`config.mk`:
```
export PLATFORM = ihp-sg13g2
export DESIGN_NAME = tdm_demux4_flat
export DESIGN_NICKNAME = d
export VERILOG_FILES = /design/src/rtl/tdm_demux4_if.sv /design/src/rtl/tdm_demux4.sv /design/src/flat_wrapper.sv
export SDC_FILE = /design/constraint.sdc
export NUM_CORES = 1
export LEC_CHECK = 0
export ABC_AREA = 1
export BUFFER_PORTS_ARGS = -buffer_cell sg13g2_buf_2
export CORE_AREA = 18 18 81 84
export DETAILED_ROUTE_END_ITERATION = 7
export DIE_AREA = 0 0 99 102
export GPL_TIMING_DRIVEN = 0
export PLACE_DENSITY = 0.54
export SYNTH_ARGS = -nofsm -noshare
export SYNTH_HDL_FRONTEND = slang
export SYNTH_SLANG_ARGS = --single-unit
```
`constraint.sdc`:
```
create_clock -name clk_in -period 0.8 [get_ports clk_in]
set_input_delay 0 -clock clk_in [delete_from_list [all_inputs] [get_ports clk_in]]
set_output_delay 0 -clock clk_in [all_outputs]
set_load 0.02 [all_outputs]
```
`src/rtl/tdm_demux4_if.sv`:
```
// ============================================================================
// tdm_demux4_if : serial beat input / parallel word output bundle  | Rev 1.0
// Macro TDM_DEMUX_PARITY_EN widens sel_out to cover the parity slot.
// ============================================================================
`default_nettype none

interface tdm_demux4_if #(
   parameter int LANES  = 4,
   parameter int DATA_W = 1
);
`ifdef TDM_DEMUX_PARITY_EN
   localparam int SEL_W = $clog2(LANES + 1);
`else
   localparam int SEL_W = $clog2(LANES);
`endif

   logic [DATA_W-1:0]       serial_in;
   logic                    valid_in;
   logic                    sync_in;
   logic [LANES*DATA_W-1:0] data_out;
   logic                    valid_out;
   logic [SEL_W-1:0]        sel_out;
   logic                    locked_out;
   logic                    err_out;

   modport master (
      output serial_in, valid_in, sync_in,
      input  data_out, valid_out, sel_out, locked_out, err_out
   );

   modport slave (
      input  serial_in, valid_in, sync_in,
      output data_out, valid_out, sel_out, locked_out, err_out
   );
endinterface

`default_nettype wire

```
`src/rtl/tdm_demux4.sv`:
```
// ============================================================================
// tdm_demux4 : TDM slot demultiplexer with frame-sync lock          | Rev 1.0
// Macro TDM_DEMUX_PARITY_EN adds an XOR parity beat after the last lane.
// ============================================================================
`default_nettype none

module tdm_demux4 #(
   parameter int LANES  = 4,
   parameter int DATA_W = 1
) (
   input  wire logic    clk_in,
   input  wire logic    rst_n_in,
   tdm_demux4_if.slave  bus
);

`ifdef TDM_DEMUX_PARITY_EN
   localparam int SEL_W      = $clog2(LANES + 1);
   localparam int FRAME_LAST = LANES;
`else
   localparam int SEL_W      = $clog2(LANES);
   localparam int FRAME_LAST = LANES - 1;
`endif

   localparam logic [0:0]       c_st_hunt   = 1'b0;
   localparam logic [0:0]       c_st_locked = 1'b1;
   localparam logic [SEL_W-1:0] c_sel_zero  = '0;
   localparam logic [SEL_W-1:0] c_sel_one   = SEL_W'(1);
   localparam logic [SEL_W-1:0] c_sel_last  = SEL_W'(FRAME_LAST);

   logic [0:0]              r_state;
   logic [SEL_W-1:0]        r_sel;
   logic [LANES*DATA_W-1:0] r_shadow;
   logic [LANES*DATA_W-1:0] r_data;
   logic                    r_valid;
   logic                    r_err;

   logic [0:0]              w_state_nxt;
   logic [SEL_W-1:0]        w_sel_nxt;
   logic                    w_wr_en;
   logic [SEL_W-1:0]        w_wr_idx;
   logic                    w_frame_done;
   logic                    w_sync_err;
   logic                    w_par_err;
   logic [LANES*DATA_W-1:0] w_shadow_nxt;
   logic [LANES*DATA_W-1:0] w_data_nxt;
   logic                    w_valid_nxt;
   logic                    w_err_nxt;

   always_ff @(posedge clk_in or negedge rst_n_in) begin
      if (!rst_n_in) begin
         r_state  <= c_st_hunt;
         r_sel    <= c_sel_zero;
         r_shadow <= '0;
         r_data   <= '0;
         r_valid  <= 1'b0;
         r_err    <= 1'b0;
      end else begin
         r_state  <= w_state_nxt;
         r_sel    <= w_sel_nxt;
         r_shadow <= w_shadow_nxt;
         r_data   <= w_data_nxt;
         r_valid  <= w_valid_nxt;
         r_err    <= w_err_nxt;
      end
   end

   // A sync beat always lands in lane 0, whether it opens a frame or aborts one.
   always_comb begin
      w_state_nxt  = r_state;
      w_sel_nxt    = r_sel;
      w_wr_en      = 1'b0;
      w_wr_idx     = r_sel;
      w_frame_done = 1'b0;
      w_sync_err   = 1'b0;
      if (bus.valid_in) begin
         if (bus.sync_in) begin
            w_wr_idx = c_sel_zero;
         end
         case (r_state)
            c_st_hunt: begin
               if (bus.sync_in) begin
                  w_state_nxt = c_st_locked;
                  w_sel_nxt   = c_sel_one;
                  w_wr_en     = 1'b1;
               end
            end
            default: begin
               if (bus.sync_in) begin
                  w_wr_en    = 1'b1;
                  w_sel_nxt  = c_sel_one;
                  w_sync_err = (r_sel != c_sel_zero);
               end else if (r_sel == c_sel_zero) begin
                  w_sync_err  = 1'b1;
                  w_state_nxt = c_st_hunt;
                  w_sel_nxt   = c_sel_zero;
               end else if (r_sel == c_sel_last) begin
                  w_wr_en      = 1'b1;
                  w_frame_done = 1'b1;
                  w_sel_nxt    = c_sel_zero;
               end else begin
                  w_wr_en   = 1'b1;
                  w_sel_nxt = r_sel + c_sel_one;
               end
            end
         endcase
      end
   end

`ifdef TDM_DEMUX_PARITY_EN
   logic [DATA_W-1:0] w_lane_xor;

   always_comb begin
      w_lane_xor = '0;
      for (int k = 0; k < LANES; k++) begin
         w_lane_xor = w_lane_xor ^ r_shadow[k*DATA_W +: DATA_W];
      end
   end
`endif

   // The parity slot index is LANES, so it never matches a shadow lane.
   always_comb begin
      w_shadow_nxt = r_shadow;
      if (w_wr_en) begin
         for (int k = 0; k < LANES; k++) begin
            if (w_wr_idx == SEL_W'(k)) begin
               w_shadow_nxt[k*DATA_W +: DATA_W] = bus.serial_in;
            end
         end
      end
`ifdef TDM_DEMUX_PARITY_EN
      w_par_err = w_frame_done && (w_lane_xor != bus.serial_in);
`else
      w_par_err = 1'b0;
`endif
      w_data_nxt  = r_data;
      w_valid_nxt = 1'b0;
      if (w_frame_done && !w_par_err) begin
         w_data_nxt  = w_shadow_nxt;
         w_valid_nxt = 1'b1;
      end
      w_err_nxt = w_sync_err | w_par_err;
   end

   assign bus.data_out   = r_data;
   assign bus.valid_out  = r_valid;
   assign bus.sel_out    = r_sel;
   assign bus.locked_out = (r_state == c_st_locked);
   assign bus.err_out    = r_err;

endmodule

`default_nettype wire

```
`src/flat_wrapper.sv`:
```
// flat-port wrapper written by rule: the top's interface ports become plain ports
module tdm_demux4_flat 
#(
   parameter int LANES  = 4,
   parameter int DATA_W = 1
)
  (clk_in, rst_n_in, bus_serial_in, bus_valid_in, bus_sync_in, bus_data_out, bus_valid_out, bus_sel_out, bus_locked_out, bus_err_out);
  tdm_demux4_if #(.LANES(LANES), .DATA_W(DATA_W)) bus_i ();
  input  wire logic clk_in;
  input  wire logic rst_n_in;
  input wire logic [$bits(bus_i.serial_in)-1:0] bus_serial_in;
  input wire logic [$bits(bus_i.valid_in)-1:0] bus_valid_in;
  input wire logic [$bits(bus_i.sync_in)-1:0] bus_sync_in;
  output wire logic [$bits(bus_i.data_out)-1:0] bus_data_out;
  output wire logic [$bits(bus_i.valid_out)-1:0] bus_valid_out;
  output wire logic [$bits(bus_i.sel_out)-1:0] bus_sel_out;
  output wire logic [$bits(bus_i.locked_out)-1:0] bus_locked_out;
  output wire logic [$bits(bus_i.err_out)-1:0] bus_err_out;
  assign bus_i.serial_in = bus_serial_in;
  assign bus_i.valid_in = bus_valid_in;
  assign bus_i.sync_in = bus_sync_in;
  assign bus_data_out = bus_i.data_out;
  assign bus_valid_out = bus_i.valid_out;
  assign bus_sel_out = bus_i.sel_out;
  assign bus_locked_out = bus_i.locked_out;
  assign bus_err_out = bus_i.err_out;
  tdm_demux4 #(.LANES(LANES), .DATA_W(DATA_W)) u_core (.clk_in(clk_in), .rst_n_in(rst_n_in), .bus(bus_i));
endmodule
```
======== Yosys cells after proc, flatten, opt, wreduce, memory -nomap -nowiden ========
Index checks and enable logic that the tools add are counted.
word-level totals
  flip-flop bits (word level) ............. 13
  bits in latches ......................... 0
  bits in writable memories ............... 0
  ROM bits ................................ 0
  input bits .............................. 5
  output and inout port bits .............. 9
  logic and storage cells ................. 43
  memories ................................ 0
operators by class
  add/sub/neg operators ................... 1
  $mul .................................... 0
  div/mod/pow operators ................... 0
  $lt $le $gt $ge ......................... 0
  eq/ne operators ......................... 4
  shifts and indexed selects .............. 0
  mux-type cells .......................... 27
  bitwise operators ....................... 0
  reduce and logical (&&, ||, !) cells .... 5
operators with widths
  kind                                                 number
  2-to-1 mux 1 bit                                     19
  2-to-1 mux 2 bit                                     7
  equality test 2 bit, second input constant           3
  zero test 2 bit                                      2
  2-to-1 mux 4 bit                                     1
  nonzero test 2 bit                                   2
  adder 2 x 1 -> 2 bit, second input constant          1
  equality test 2 x 1 -> 1 bit, second input constant  1
  AND reduction 2 bit                                  1

======== Logic depth before layout (Yosys ltp) ========
Gate-level depths: netlist of run 1.
  depth after elaboration ................. 7
  gate-level depth with buffers ........... 6
  mapped depth without buffers ............ 6

======== Worst setup path after synthesis of run 1 ========
Ideal clock, no wire load.
  kind .................................... register to register
  start ................................... register u_core.r_state (netlist: u_core.bus.locked_out)
  end ..................................... register u_core.r_data[2] (netlist: u_core.bus.data_out[2])
  setup time .............................. 117 ps
  data arrival time ....................... 679 ps
  data required time ...................... 683 ps
  path slack .............................. 5 ps
  stages on the path, launching flop included .. 7
  path buffers ............................ 0
  period minus slack after synthesis ...... 795 ps
  cells stage by stage .................... dfrbpq_1 nand2_2 nor2b_2 nand2_2 inv_4 nand3_1 nand2_1
between the ends
  elaborated cells on any way between the ends .. 5
  classes of those cells .................. 5 x mux
RTL lines
  what                      line              RTL
  start: declaration        tdm_demux4.sv:30  logic [0:0] r_state;
  start signal: assignment  tdm_demux4.sv:51  r_state <= c_st_hunt;
  start signal: assignment  tdm_demux4.sv:58  r_state <= w_state_nxt;
  2-to-1 mux 1 bit          tdm_demux4.sv:79  case (r_state)
  2-to-1 mux 1 bit          tdm_demux4.sv:75  if (bus.valid_in) begin
  net u_core.w_frame_done   tdm_demux4.sv:41  logic w_frame_done;
  end signal: assignment    tdm_demux4.sv:61  r_data <= w_data_nxt;
  end: declaration          tdm_demux4.sv:33  logic [LANES*DATA_W-1:0] r_data;
The timed path passes the listed nets, and every way through them passes these cells.
A chain may end at the register's enable or synchronous reset.

======== Final worst setup path of run 1 ========
  start ................................... register u_core.r_state (netlist: u_core.bus.locked_out)
  end ..................................... register u_core.r_data[2] (netlist: u_core.bus.data_out[2])
between the ends
  cells in the longest elaborated chain, start to end .. 3
  elaborated cells on any way between the ends .. 5
  classes of those cells .................. 5 x mux
RTL lines
  what              line               RTL
  2-to-1 mux 1 bit  tdm_demux4.sv:79
  2-to-1 mux 1 bit  tdm_demux4.sv:75
  2-to-1 mux 4 bit  tdm_demux4.sv:123  if (w_wr_en) begin
Several ways; a longest one is shown, not always the timed one.

==> results of run 1 <==
per-stage QoR:
step / setup TNS, ps / cells / utilization [%] / power, µW / setup slack, ps
after floorplan: 0 / 58 / - / 1320 / 4.56
after global placement: -28.6 / 71 / 27.1 / 1470 / -16.4
after detailed placement: -34.1 / 73 / 27.5 / 1480 / -17.1
after CTS: 0 / 80 / 29.0 / 1670 / 7.34
after global routing: -171 / 86 / 30.9 / 1790 / -52.4
final: 0 / 86 / 30.9 / 1680 / 32.2
layer usage:
metal | routed length, µm | vias to the layer above | part of all wire (%) | track usage [%]
Metal5 | 0 | - | 0 | 0
Metal1 | - | 248 | - | -
Metal2 | 928 | 150 | 59 | 6.35
Metal3 | 641 | 0 | 41 | 3.60
Metal4 | 0 | 0 | 0 | 0
flip-flops by register name, summed over array words and instances (netlist names):
register,flops
u_core.bus.err_out,1
u_core.r_shadow,3
u_core.bus.locked_out,1
u_core.bus.valid_out,1
u_core.bus.data_out,4
u_core.bus.sel_out,2
layout make-up:
cell class	instances	area, µm²	share of cell area, %
clock buffers	3	27.2	2.20
inverters	10	61.7	4.99
multi-input cells	36	339	27.4
flip-flops and latches	12	593	47.9
repair buffers	25	216	17.4
path summary, 6_finish.rpt:
| kind | cells after the start | end | start |
|---|---|---|---|
| worst max-delay path | 7 | u_core.bus.data_out[2] | u_core.bus.locked_out |
| worst min-delay path | 3 | u_core.bus.err_out | bus_valid_in |
| worst max register to register | 7 | u_core.bus.data_out[2] | u_core.bus.locked_out |
| max in group asynchronous | 2 | u_core.bus.data_out[2] | rst_n_in |
| min in group asynchronous | 2 | u_core.r_shadow[1] | rst_n_in |
| worst min register to register | 2 | u_core.bus.data_out[2] | u_core.bus.data_out[2] |
power groups by stage:
stage          logic [µW]  clock network, µW  registers, µW
3_3_place_gp          367                  0           1100
5_1_grt               454                226           1110
4_1_cts               379                193           1090
2_1_floorplan         153                  0           1170
6_report              403                182           1090
3_5_place_dp          370                  0           1110
worst min-delay path: cells and delay by family:
family | cells | cell delay, ps
buffers and inverters | 1 | 70
AND/OR/NAND/NOR | 2 | 90
repair_timing:
item	in CTS	in global routing
pin swaps	1	5
endpoints found under the hold margin	0	1
resized for setup	1	8
hold buffers	0	1
setup buffers	4	5
setup endpoints to repair	4	6
cells by family after synthesis:
| group | count (synthesis) | synth area share (%) |
|---|---|---|
| AO/OA/AOI/OAI | 6 | 5.80 |
| XOR/XNOR | 1 | 1.50 |
| buffers and inverters | 10 | 6.18 |
| flip-flops | 12 | 60.7 |
| multiplexers | 1 | 1.87 |
| AND/OR/NAND/NOR | 28 | 24.0 |
placed cells by master (no fill, tap or decap), types with 3 or more instances in the layout:
master    netlist  layout
nand2_2         2       6
buf_1           0      10
inv_1           9       8
dfrbpq_1       12       9
nor2_1          3       3
dfrbpq_2        0       3
nand2_1        13       9
o21ai_1         3       3
nand3_1         5       5
buf_2           0      17
==> metrics.yaml, run 1 <==
setup_path:
  crit_buf_inv: 1
  reg2reg_slack_ps: 30
  slowest_delay_ps: 210
  crit_type: "reg -> reg"
  crit_fanout: 4
  crit_required_ps: 850
  path_delay_family: "simple AND/OR/NAND/NOR gates"
  cp-end-kind: "flop"
  startpoint_type: "flop"
  critical_path.slowest_cell: "dfrbpq_2"
  critPathArrivalTime_ps: 810
  cp_common_cell: "nand2_2"
  crit_chain: "nand2_2, nor2b_2, buf_2, nand2_2, nand2_2, nand3_1, nand2_1"
route:
  wl_per_cell_um: 18.2
  drt_wl_total_um: 1570
  final_antenna_net_count: 0
  first_pass_iters: 3
  drc: 0
  num_vias: 398
  drt_iter0_drc: 25
  vias_per_cell: 4.63
placed_design:
  place_area_um2: 1100
  dp_hpwl_um: 1210
  routabilityCongestion: 0.451
  port-buffer-count: 13
yosys:
  yosysTopAreaCellShare_pct: 60.7
  synth.area.top_cells: "dfrbpq_1 61%, nand2_1 9.7%, inv_1 5.1%"
  ys_types: 16
  netlist_area_um2: 969
  synth_common_cells: "13 x nand2_1, 12 x dfrbpq_1, 9 x inv_1"
  ys_warn_count: 1
  synth_area_per_cell_um2: 16.7
  synthesis.nets: 63
  synth_most_common_cell: "nand2_1"
  seq_area_frac_synth_pct: 60.7
  synth-seq-cells: 12
  synth_cells: 58
  yosysTopAreaCell: "dfrbpq_1"
  ys.flop_type: "dfrbpq_1"
power_and_ir_drop:
  pwr-share-clk_pct: 10.8
  p_sw_share_pct: 22.4
  internal-power_uw: 1300
  p_switching_uw: 377
  p_per_area_nw_per_um2: 1360
  ir_drop_uv: 9410
  seqPwrFrac_pct: 65.2
  leakage_uw: 0.176
  combPwrFrac_pct: 24.0
final_layout:
  diodes: 0
  nets: 93
  fillers: 284
  area_growth_pct: 27.7
  drive_gt1_share_pct: 34.9
  fin_area_um2: 1240
sta:
  drv_fanout: 0
  hold_violations: 0
  fmax_mhz: 1300
  worst_pin_slew_ps: 222
  rsz0062_at_grt: "true"
  setup_violations: 0
  slew_violations: 0
  finClkSkew_ps: 2.31
  fin_hold_ws_ps: 25.7
  fin_crit_ps: 768
  slew_headroom_pct: 91.2
  period_share_pct: 96.0
flow_run:
  cap_violations: 0
cts:
  path_clk_slew_ps: 60
  clockBufferDepth: 2
  cts-root-buf: "buf_2"
  numClockSinks: 12
  clk_latency_ps: 160
  cts_buffers: 3
  cts_tree: "built"
  htreeDepth: 1
min_path:
  hp-class: "in -> reg"
floorplanning:
  die-width_um: 99
  rows: 17
  core_area_um2: 4010
  die_h_um: 102
  die_area_um2: 10100
  start_util_pct: 24.2
  n_tap_cell: 0
  num_io_pins: 14
grt:
  grt_pass1_wl_um: 2510
  antenna_found_initial: 0
  grtUsageTotal_pct: 2.42
  grt_max_degree: 9
  grt_overflow_total: 0
  grt_pass1_vias: 418
outcome:
  status: "finished clean"
No activity file was read; power rests on OpenSTA's default activity.
==> run 2, diff against run 1 <==
- HOLD_SLACK_MARGIN: unset -> 0.12
- SKIP_CTS_REPAIR_TIMING: unset -> 1
==> run 2 against run 1 <==
  * Worst setup slack lost 26 ps
  * Critical path type unchanged
  * Combinational power shrank 2%
  * Critical endpoint unchanged
  * Die area is the same
  * Register-to-register slack lost 30 ps
  * Non-clock buffer count shrank 1
  * First-iteration DRC count shrank 40%
==> metrics.yaml, run 2 (synthesized netlist as in run 1, its figures left out) <==
sta:
  fmax_mhz: 1260
  fin_crit_ps: 793
  setup_violations: 0
  hold_violations: 0
  worst_pin_slew_ps: 222
  slew_violations: 0
  fin_hold_ws_ps: 25.6
  slew_headroom_pct: 91.1
  tns_ps: 0
  rsz0062_at_grt: "true"
  drv_fanout: 0
  finClkSkew_ps: 3.78
  period_share_pct: 99.2
power_and_ir_drop:
  p_switching_uw: 377
  p_per_area_nw_per_um2: 1350
  combPwrFrac_pct: 23.5
  p_sw_share_pct: 22.5
  ir_drop_uv: 4450
  seqPwrFrac_pct: 65.5
  internal-power_uw: 1300
  pwr-share-clk_pct: 11.0
  leakage_uw: 0.175
cts:
  cts_buffers: 3
  cts-root-buf: "buf_2"
  clockBufferDepth: 2
  cts_tree: "built"
  htreeDepth: 1
  path_clk_slew_ps: 60
  clk_latency_ps: 160
  numClockSinks: 12
route:
  drt_iter0_drc: 15
  wl_metal4_um: 0
  first_pass_iters: 2
  dr_wl_metal3_um: 670
  wl_metal2_um: 928
  drc: 0
  num_vias: 403
  drt_wl_total_um: 1600
  final_antenna_net_count: 0
  vias_per_cell: 4.74
  wl_per_cell_um: 18.8
floorplanning:
  die_h_um: 102
  n_tap_cell: 0
  start_util_pct: 24.2
  die_area_um2: 10100
  die-width_um: 99
  core_area_um2: 4010
  num_io_pins: 14
  rows: 17
flow_run:
  cap_violations: 0
final_layout:
  ff_latch_area_um2: 591
  final_common_cell: "buf_2"
  drive_gt1_share_pct: 31.8
  mostFrequentLayoutCells: "17 x buf_2, 11 x nand2_1, 10 x dfrbpq_1"
  fillers: 287
  multiInputGateArea_um2: 332
  area_growth_pct: 27.9
  nets: 92
  diodes: 0
  largest_reg_flops: 4
grt:
  grt_pass1_vias: 404
  grt_pass1_wl_um: 2410
  antenna_found_initial: 0
  grtUsageTotal_pct: 2.35
  grt_overflow_total: 0
  grt_max_degree: 9
setup_path:
  crit_type: "reg -> reg"
  crit_required_ps: 850
  cp_common_cell: "nand2_2"
  cp-end-kind: "flop"
  critical_path.slowest_cell: "dfrbpq_2"
  reg2reg_depth: 6
  startpoint_type: "flop"
  slowest_delay_ps: 210
  crit_chain: "nand2_2, nor2b_2, nand2_2, buf_2, nand2_2, nand2_1"
  critPathArrivalTime_ps: 840
  crit_fanout: 6
placed_design:
  port-buffer-count: 13
  dp_hpwl_um: 1210
  routabilityCongestion: 0.451
outcome:
  status: "finished clean"
min_path:
  hp-class: "in -> reg"
  holdPathStages: 3
-- run 2: metal layers --
| metal | up-vias | part of all wire [%] | global-route usage, % |
|---|---|---|---|
| Metal1 | 245 | - | - |
| Metal4 | 0 | 0 | 0 |
| Metal5 | - | 0 | 0 |
| Metal2 | 158 | 58 | 6.11 |
| Metal3 | 0 | 42 | 3.53 |
-- run 2: area by class of cell --
type,count,share of cell area [%]
multi-input cells,36,26.8
repair buffers,24,18.3
inverters,10,4.98
clock buffers,3,2.20
flip-flops and latches,12,47.7
-- run 2: through the flow --
stage / std cells / cell area, µm² / setup WS (ps) / utilization [%] / power, µW
global route: 85 / 1240 / -45.9 / 30.9 / 1780
floorplan: 58 / 969 / 4.56 / - / 1320
CTS: 76 / 1130 / -38.9 / 28.1 / 1660
global placement: 71 / 1090 / -16.4 / 27.1 / 1470
finish: 85 / 1240 / 6.53 / 30.9 / 1680
detailed placement: 73 / 1100 / -17.1 / 27.5 / 1480
-- run 2: worst paths after layout --
check	from	to	slack, ps
worst max-delay path	u_core.bus.locked_out	u_core.bus.data_out[2]	7
worst min-delay path	bus_valid_in	u_core.bus.err_out	30
worst max register to register	u_core.bus.locked_out	u_core.bus.data_out[2]	7
worst min register to register	u_core.bus.data_out[1]	u_core.bus.data_out[1]	300
max in group asynchronous	rst_n_in	u_core.bus.data_out[2]	520
min in group asynchronous	rst_n_in	u_core.r_shadow[1]	160
-- run 2: critical path: cells and delay by family, from the launching register on --
family	cells	cell delay [ps]
AND/OR/NAND/NOR	5	360
flip-flops	1	210
buffers and inverters	1	110
-- run 2: power by group through the flow --
stage	Sequential [µW]	Combinational (µW)	Clock, µW
floorplan	1170	153	0
global placement	1100	367	0
detailed placement	1110	370	0
CTS	1090	373	193
global route	1110	447	226
finish	1100	394	185
==> run 3, diff against run 2 <==
- PLACE_DENSITY: 0.54 -> 0.48
==> run 3 against run 2 <==
  * The run now ends with negative setup slack unresolved
  * Clock skew fell by 1.1 ps
  * Cell area fell by 1.3%
  * Register-to-register slack barely moved
  * Sequential power barely moved
  * Count of clock-buffer cells in the layout did not move
  * Critical path type unchanged
==> metrics.yaml, run 3 (synthesized netlist as in run 1, its figures left out) <==
outcome:
  status: "finished with violations"
  failed_checks: "negative setup slack"
sta:
  rsz0062_at_grt: "true"
  timing.final.ws_setup_ps: -8.47
  fin_hold_ws_ps: 16.5
  finClkSkew_ps: 2.65
  slew_violations: 0
  setup_violations: 1
  tns_ps: -8.47
  fmax_mhz: 1240
  worst_pin_slew_ps: 232
  drv_fanout: 0
  period_share_pct: 101
  fin_crit_ps: 808
  slew_headroom_pct: 90.7
  hold_violations: 0
grt:
  grtUsagemetal3_pct: 3.49
  grt-busiest-layer: "Metal2"
  use_metal4_pct: 0
  grt_pass1_vias: 415
  grt_overflow_total: 0
  grt_pass1_wl_um: 2440
  grt_max_degree: 9
  globalRoutemetal2Util_pct: 6.63
  grtUsageTotal_pct: 2.45
  antenna_found_initial: 0
setup_path:
  r2r_end: "u_core.bus.data_out[2]"
  r2r_start: "u_core.bus.locked_out"
  critical_path.slowest_cell: "dfrbpq_2"
  path_delay_family: "simple AND/OR/NAND/NOR gates"
  setup.worst_path.start: "u_core.bus.locked_out"
  critPathArrivalTime_ps: 870
  reg2reg_slack_ps: -8
  crit_chain: "nand2_2, nor2b_2, nand2_2, buf_2, nand2_2, nand2_1"
  crit_type: "reg -> reg"
  crit_buf_inv: 1
  crit_required_ps: 860
  startpoint_type: "flop"
  reg2reg_depth: 6
  crit_fanout: 6
  cp-end-kind: "flop"
  slowest_delay_ps: 210
  cp_common_cell: "nand2_2"
cts:
  cts_tree: "built"
  path_clk_slew_ps: 70
  numClockSinks: 12
  clockBufferDepth: 2
  cts-root-buf: "buf_2"
  cts_buffers: 3
  clk_latency_ps: 170
  htreeDepth: 1
power_and_ir_drop:
  leakage_uw: 0.178
  p_per_area_nw_per_um2: 1380
  ir_drop_uv: 5010
  power_uw: 1680
floorplanning:
  core_area_um2: 4010
  rows: 17
  die_area_um2: 10100
  start_util_pct: 24.2
  die-width_um: 99
  n_tap_cell: 0
  num_io_pins: 14
  die_h_um: 102
final_layout:
  nets: 90
  area_growth_pct: 26.2
  final_common_cell: "buf_2"
  drive_gt1_share_pct: 31.3
  diodes: 0
  mostFrequentLayoutCells: "17 x buf_2, 11 x nand2_1, 10 x dfrbpq_1"
  largest_reg_flops: 4
placed_design:
  dp_hpwl_um: 1260
  port-buffer-count: 13
  routabilityCongestion: 0.452
min_path:
  hp-class: "in -> reg"
  hp-start: "bus_valid_in"
  whs_endpoint: "u_core.bus.err_out"
  holdPathStages: 3
route:
  drt_wl_total_um: 1700
  vias_per_cell: 4.94
  first_pass_iters: 4
  wl_per_cell_um: 20.5
  drt_iter0_drc: 23
  final_antenna_net_count: 0
  drc: 0
  num_vias: 410
flow_run:
  cap_violations: 0
==> run 3: worst min-delay path, cell delays in order <==
cell and delay (ps):
buf_2 80, nand2_2 50, nor2_1 30
==> run 3: through the flow <==
stage	util (%)	cell area (µm²)	cells	setup WS (ps)
after floorplan	-	969	58	4.56
after global placement	27.1	1090	71	-28.9
after detailed placement	27.5	1100	73	-39.7
after CTS	28.1	1130	76	-68.5
after global routing	30.5	1220	83	-71.8
final	30.5	1220	83	-8.47
==> run 3: report_power, final <==
group / switching, µW / internal [µW]
registers: 59.4 / 1040
logic: 208 / 181
clock network: 120 / 75.2
==> run 3: layout make-up <==
cell class,count,area [µm²]
Fill cell,279,2790
Sequential cell,12,591
Multi-Input combinational cell,36,332
Timing Repair Buffer,22,212
Inverter,10,59.9
Clock buffer,3,27.2
==> run 3: routing by layer <==
layer / wire, µm / vias to the layer above
Metal5: 0 / -
Metal4: 20 / 0
Metal3: 629 / 3
Metal2: 1050 / 163
Metal1: - / 244
==> run 3: worst max-delay path by stage <==
stage	depth (start not counted)	slack [ps]	to
finish	6	-8	u_core.bus.data_out[2]
global route	6	-70	u_core.bus.data_out[2]
CTS	6	-70	u_core.bus.data_out[2]
detailed placement	6	-40	u_core.bus.data_out[2]
global placement	6	-30	u_core.bus.data_out[1]
floorplan	6	5	u_core.bus.data_out[2]
